<file path="config.mk">
export PLATFORM = ihp-sg13g2
export DESIGN_NAME = player_movement_controller_flat
export DESIGN_NICKNAME = d
export VERILOG_FILES = /design/src/rtl/player_movement_controller_if.sv /design/src/rtl/player_movement_controller.sv /design/src/flat_wrapper.sv
export SDC_FILE = /design/constraint.sdc
export NUM_CORES = 1
export LEC_CHECK = 0
export ABC_AREA = 0
export BUFFER_PORTS_ARGS = -buffer_cell sg13g2_buf_2
export CORE_AREA = 24 24 129 132
export CTS_BUF_LIST = sg13g2_buf_2 sg13g2_buf_4 sg13g2_buf_8
export DETAILED_ROUTE_END_ITERATION = 12
export DIE_AREA = 0 0 153 156
export GPL_ROUTABILITY_DRIVEN = 0
export PLACE_DENSITY = 0.4
export SYNTH_ARGS = -nofsm -noshare
export SYNTH_HDL_FRONTEND = slang
export SYNTH_SLANG_ARGS = --single-unit
</file>
<file path="constraint.sdc">
create_clock -name clock -period 2.2 [get_ports clock]
set_clock_uncertainty 0.1 [all_clocks]
set_input_delay 0.22 -clock clock [delete_from_list [all_inputs] [get_ports clock]]
set_output_delay 0.22 -clock clock [all_outputs]
set_load 0.005 [all_outputs]
</file>
<file path="src/rtl/player_movement_controller_if.sv">
// Collision-detector handshake: start pulse out, done level and four neighbour-tile solidity flags back.
// The controller holds master; the detector model or detector block holds slave.
interface player_movement_controller_if;
  logic coll_enable;
  logic coll_done;
  logic coll_left;
  logic coll_right;
  logic coll_up;
  logic coll_down;

  modport master (
    output coll_enable,
    input  coll_done, coll_left, coll_right, coll_up, coll_down
  );

  modport slave (
    input  coll_enable,
    output coll_done, coll_left, coll_right, coll_up, coll_down
  );
endinterface

</file>
<file path="src/rtl/player_movement_controller.sv">
// Player tile-position stepper: one move/gravity step per accepted tick via the collision handshake.
// Latency 4 cycles plus detector busy time; ticks arriving while busy are dropped and flagged on overrun.
module player_movement_controller #(
  parameter int TILEMAP_LENGTH = 2000,
  parameter int X_START        = 2,
  parameter int Y_START        = 1,
  parameter int JUMP_HEIGHT    = 3
) (
  input  logic                         clock,
  input  logic                         reset,
  input  logic                         tick,
  input  logic                         move_left,
  input  logic                         move_right,
  input  logic                         jump,
  player_movement_controller_if.master coll,
  output logic [10:0]                  x_location,
  output logic [3:0]                   y_location,
  output logic                         busy,
  output logic                         overrun
);

  typedef enum logic [2:0] {IDLE, REQ, WAIT_BUSY, WAIT_DONE, UPDATE} state_t;

  localparam logic [10:0] X_MAX     = 11'(TILEMAP_LENGTH - 1);
  localparam logic [10:0] X_RESET   = 11'(X_START);
  localparam logic [3:0]  Y_RESET   = 4'(Y_START);
  localparam logic [2:0]  JUMP_LOAD = 3'(JUMP_HEIGHT);

  state_t      state, state_nxt;
  logic        left_q, right_q, jump_q;
  logic [2:0]  jump_cnt, jump_cnt_nxt, rise_cnt;
  logic [10:0] x_nxt;
  logic [3:0]  y_nxt;
  logic        grounded, jump_start, coll_enable;

  assign coll.coll_enable = coll_enable;

  always_ff @(posedge clock or posedge reset) begin
    if (reset) state <= IDLE;
    else       state <= state_nxt;
  end

  always_comb begin
    state_nxt   = state;
    coll_enable = 1'b0;
    busy        = 1'b1;
    case (state)
      IDLE: begin
        busy = 1'b0;
        if (tick) state_nxt = REQ;
      end
      REQ: begin
        coll_enable = 1'b1;
        state_nxt   = WAIT_BUSY;
      end
      // The detector must first be seen leaving idle, otherwise a stale done level would end the step early.
      WAIT_BUSY: if (!coll.coll_done) state_nxt = WAIT_DONE;
      WAIT_DONE: if (coll.coll_done)  state_nxt = UPDATE;
      UPDATE:    state_nxt = IDLE;
      default:   state_nxt = IDLE;
    endcase
  end

  always_comb begin
    x_nxt = x_location;
    if (left_q && !right_q && !coll.coll_left && (x_location != 11'd0))
      x_nxt = x_location - 11'd1;
    else if (right_q && !left_q && !coll.coll_right && (x_location < X_MAX))
      x_nxt = x_location + 11'd1;
  end

  // A jump start loads the counter and takes its first rising step in the same update.
  always_comb begin
    grounded     = coll.coll_down || (y_location == 4'd0);
    jump_start   = jump_q && grounded && (jump_cnt == 3'd0);
    rise_cnt     = jump_start ? JUMP_LOAD : jump_cnt;
    y_nxt        = y_location;
    jump_cnt_nxt = jump_cnt;
    if (rise_cnt != 3'd0) begin
      if (!coll.coll_up && (y_location != 4'd15)) begin
        y_nxt        = y_location + 4'd1;
        jump_cnt_nxt = rise_cnt - 3'd1;
      end else begin
        jump_cnt_nxt = 3'd0;
      end
    end else if (!coll.coll_down && (y_location != 4'd0)) begin
      y_nxt = y_location - 4'd1;
    end
  end

  always_ff @(posedge clock or posedge reset) begin
    if (reset) begin
      x_location <= X_RESET;
      y_location <= Y_RESET;
      jump_cnt   <= 3'd0;
      left_q     <= 1'b0;
      right_q    <= 1'b0;
      jump_q     <= 1'b0;
      overrun    <= 1'b0;
    end else begin
      overrun <= tick && (state != IDLE);
      if ((state == IDLE) && tick) begin
        left_q  <= move_left;
        right_q <= move_right;
        jump_q  <= jump;
      end
      if (state == UPDATE) begin
        x_location <= x_nxt;
        y_location <= y_nxt;
        jump_cnt   <= jump_cnt_nxt;
      end
    end
  end

endmodule

</file>
<file path="src/flat_wrapper.sv">
// flat-port wrapper written by rule: the top's interface ports become plain ports
module player_movement_controller_flat 
#(
  parameter int TILEMAP_LENGTH = 2000,
  parameter int X_START        = 2,
  parameter int Y_START        = 1,
  parameter int JUMP_HEIGHT    = 3
)
  (clock, reset, tick, move_left, move_right, jump, x_location, y_location, busy, overrun, coll_coll_enable, coll_coll_done, coll_coll_left, coll_coll_right, coll_coll_up, coll_coll_down);
  player_movement_controller_if coll_i ();
  input  logic clock;
  input  logic reset;
  input  logic tick;
  input  logic move_left;
  input  logic move_right;
  input  logic jump;
  output logic [10:0] x_location;
  output logic [3:0] y_location;
  output logic busy;
  output logic overrun;
  output wire logic [$bits(coll_i.coll_enable)-1:0] coll_coll_enable;
  input wire logic [$bits(coll_i.coll_done)-1:0] coll_coll_done;
  input wire logic [$bits(coll_i.coll_left)-1:0] coll_coll_left;
  input wire logic [$bits(coll_i.coll_right)-1:0] coll_coll_right;
  input wire logic [$bits(coll_i.coll_up)-1:0] coll_coll_up;
  input wire logic [$bits(coll_i.coll_down)-1:0] coll_coll_down;
  assign coll_coll_enable = coll_i.coll_enable;
  assign coll_i.coll_done = coll_coll_done;
  assign coll_i.coll_left = coll_coll_left;
  assign coll_i.coll_right = coll_coll_right;
  assign coll_i.coll_up = coll_coll_up;
  assign coll_i.coll_down = coll_coll_down;
  player_movement_controller #(.TILEMAP_LENGTH(TILEMAP_LENGTH), .X_START(X_START), .Y_START(Y_START), .JUMP_HEIGHT(JUMP_HEIGHT)) u_core (.clock(clock), .reset(reset), .tick(tick), .move_left(move_left), .move_right(move_right), .jump(jump), .coll(coll_i), .x_location(x_location), .y_location(y_location), .busy(busy), .overrun(overrun));
endmodule
</file>
==> impl_metrics.ini <==
[outcome]
status = complete, no violations

[clock_network]
cts.sinks = 25
cts_tree = done
numCtsBuffers = 5
clk_pin_slew_ns = 0.05
cts_resized = 0
clk_latency_ns = 0.20
cts_setup_buffers = 0
htree_levels = 2
hold_buffers = 0
cts_root_buf = buf_4
max-clock-path-buffers = 2

[global_routing]
grt_max_degree = 9
track_usage_pct = 3.21
antenna_found_initial = 0
grt_overflow = 0
grt_first_pass_wirelength_um = 8460
grt_pass1_vias = 1278

[setup_path]
critPathCaptureType = register
cp_slowest_cell = dfrbpq_1
worstPathArrival_ns = 1.41
crit_type = register to register
crit_top_cell = o21ai_1
cp-start-kind = register
r2r_end = u_core.x_location[3]$_DFFE_PP0P_
path_max_fanout = 8
cp_cell_sequence = nor2b_2 -> a21oi_1 -> o21ai_1 -> a21oi_2 -> buf_1 -> o21ai_1 -> xnor2_1
max_stage_delay_ns = 0.25
required_ns = 2.17
reg2reg_depth = 7
r2r_setup_slack_ns = 0.76
timing.rr.start = u_core.x_location[0]$_DFFE_PP0P_

[floorplanning]
initial_core_util_pct = 24.9
die_width_um = 153
core_um2 = 10700
rows = 27
dieArea_um2 = 23900
ios = 29
n_tap_cell = 0
die_h_um = 156

[final_layout]
finish.utilization_pct = 27.9
syn2layout_area_growth_pct = 12.3
finalInstanceArea_um2 = 2980
finalNonFillerCells = 202
antenna_cells = 0
num-nets-final = 212
drive_gt1_share_pct = 19.8

[power_and_ir_drop]
leakagePower_nw = 492
finalPower_mw = 1.47
pwr_density_cell_nw_per_um2 = 494
ir_drop_v = 0.00261

[worst_hold_path]
hp-start = tick
holdCritPathClass = input port to register
hold_end = u_core.overrun$_DFF_PP0_
holdPathStages = 2

[timing]
finalCritPeriodShare_pct = 65.4
fmax_mhz = 695
final_hold_viol_count = 0
slew_headroom_pct = 88.9
drv_fanout = 0
timing.setup.tns_ns = 0
setup_viol = 0
period_minus_slack_ns = 1.44
maxSlewViolCount = 0
rsz0062_at_grt = no
tightestPinTransition_ns = 0.278

[route]
first_pass_iters = 4
wl_per_cell_um = 26.6
drt-initial-drc-count = 64
vias = 1219
ant_nets = 0
totalWireLength_um = 5370
vias_per_cell = 6.03
drc = 0

[logic_synthesis]
ys_top_cells_by_area = dfrbpq_1 (46%), xnor2_1 (7.1%), mux2_1 (4.1%)
synth_top_cell_by_area = dfrbpq_1
synth_cell_types = 32
syn-num-nets = 173
synth-warning-count = 1
avgSynthCellArea_um2 = 16.4
synth_seq_cells = 25
synth_area_um2 = 2660
synth-seq-area-share_pct = 46.1
yosysTopAreaCellShare_pct = 46.1
synthCells = 162

[place]
portBuffers = 28
dp_cells = 194
dpl-instance-area_um2 = 2890
dp_hpwl_um = 4350

[flow_run]
maxCapViolations = 0
[cells by family after synthesis]
logic type             Yosys count  share of synthesized area (%)
flip-flops                      25                           46.1
XOR/XNOR                        15                           8.20
AO/OA/AOI/OAI                   25                           9.29
buffers and inverters           14                           4.78
AND/OR/NAND/NOR                 77                           27.5
multiplexers                     6                           4.10
[registers in the layout, indices dropped and copies added, names as in the netlist]
| signal | cells |
|---|---|
| u_core.jump_cnt | 3 |
| u_core.right_q | 1 |
| u_core.overrun | 1 |
| u_core.state | 3 |
| u_core.x_location | 11 |
| u_core.jump_q | 1 |
| u_core.left_q | 1 |
| u_core.y_location | 4 |
[placed cells by master, fill, tap and decap left out, types with 2 or more instances in the layout]
cell type	synthesis	routed
or3_1	2	2
dfrbpq_1	25	25
nand2b_1	5	5
a22oi_1	3	3
buf_2	0	28
nor4_1	5	5
buf_1	1	7
nand3_1	6	6
mux2_1	6	6
xor2_1	2	2
nand2_1	9	9
and2_1	7	7
a21oi_1	9	9
a21oi_2	2	2
xnor2_1	13	13
nor2b_1	7	7
nor2_1	12	12
nor3_1	5	5
o21ai_1	10	10
nand3b_1	2	2
nor2b_2	2	2
buf_4	1	5
or2_1	4	4
inv_1	11	14
nand4_1	2	2
and3_1	4	4
[worst max-delay path by stage]
stage,cells past startpoint,start,slack [ns],endpoint
6_report,7,u_core.x_location[0]$_DFFE_PP0P_,0.76,u_core.x_location[3]$_DFFE_PP0P_
5_1_grt,7,u_core.x_location[0]$_DFFE_PP0P_,0.64,u_core.x_location[3]$_DFFE_PP0P_
4_1_cts,7,u_core.x_location[0]$_DFFE_PP0P_,0.76,u_core.x_location[3]$_DFFE_PP0P_
3_5_place_dp,7,u_core.x_location[0]$_DFFE_PP0P_,0.78,u_core.x_location[3]$_DFFE_PP0P_
3_3_place_gp,7,u_core.x_location[0]$_DFFE_PP0P_,0.78,u_core.x_location[3]$_DFFE_PP0P_
2_1_floorplan,7,u_core.x_location[0]$_DFFE_PP0P_,0.96,u_core.x_location[7]$_DFFE_PP0P_
[power breakdown]
part	switching (mW)	internal (mW)
combinational	0.215	0.209
clock	0.108	0.0884
sequential	0.0807	0.773
[synthesized netlist by cell type, drive strengths merged]
cell type   n
dfrbpq     25
nor2b       9
o21ai      10
and2        7
nor2       13
or3         2
nor4        5
a22oi       3
a21oi      11
nand3       6
and4        1
or2         4
nand3b      2
buf         3
nand2      10
and3        4
nand4       2
xor2        2
nand2b      5
or4         1
xnor2      13
nor3        6
inv        11
mux2        6
a21o        1
[per-stage QoR]
stage          hold slack (ns)  worst slack (ns)
2_1_floorplan            0.157             0.956
3_5_place_dp             0.175             0.780
5_1_grt                 0.0803             0.639
6_report                0.0922             0.762
3_3_place_gp             0.171             0.779
4_1_cts                 0.0847             0.765
[worst max-delay path, delay by kind of cell, from the launching register on]
kind / cells / cell delay (ns)
buffers and inverters: 1 / 0.15
DFF: 1 / 0.25
and+or+nand+nor: 1 / 0.19
AOI/OAI and AO/OA: 4 / 0.52
xor gates and xnor gates: 1 / 0.10
[per-layer routing]
layer | up-vias | global-route usage [%] | wire (um)
Metal5 | - | 0 | 0
Metal4 | 0 | 0 | 115
Metal3 | 28 | 5.11 | 2430
Metal2 | 541 | 8.08 | 2830
Metal1 | 650 | - | -
[cell type report]
type	instances	area [um2]
Clock buffer	5	72.6
Multi-Input combinational cell	123	1300
Clock inverter	3	16.3
Timing Repair Buffer	35	305
Inverter	11	59.9
Sequential cell	25	1220
Fill cell	739	7700
Note: power is estimated with default switching activity, not from simulation.
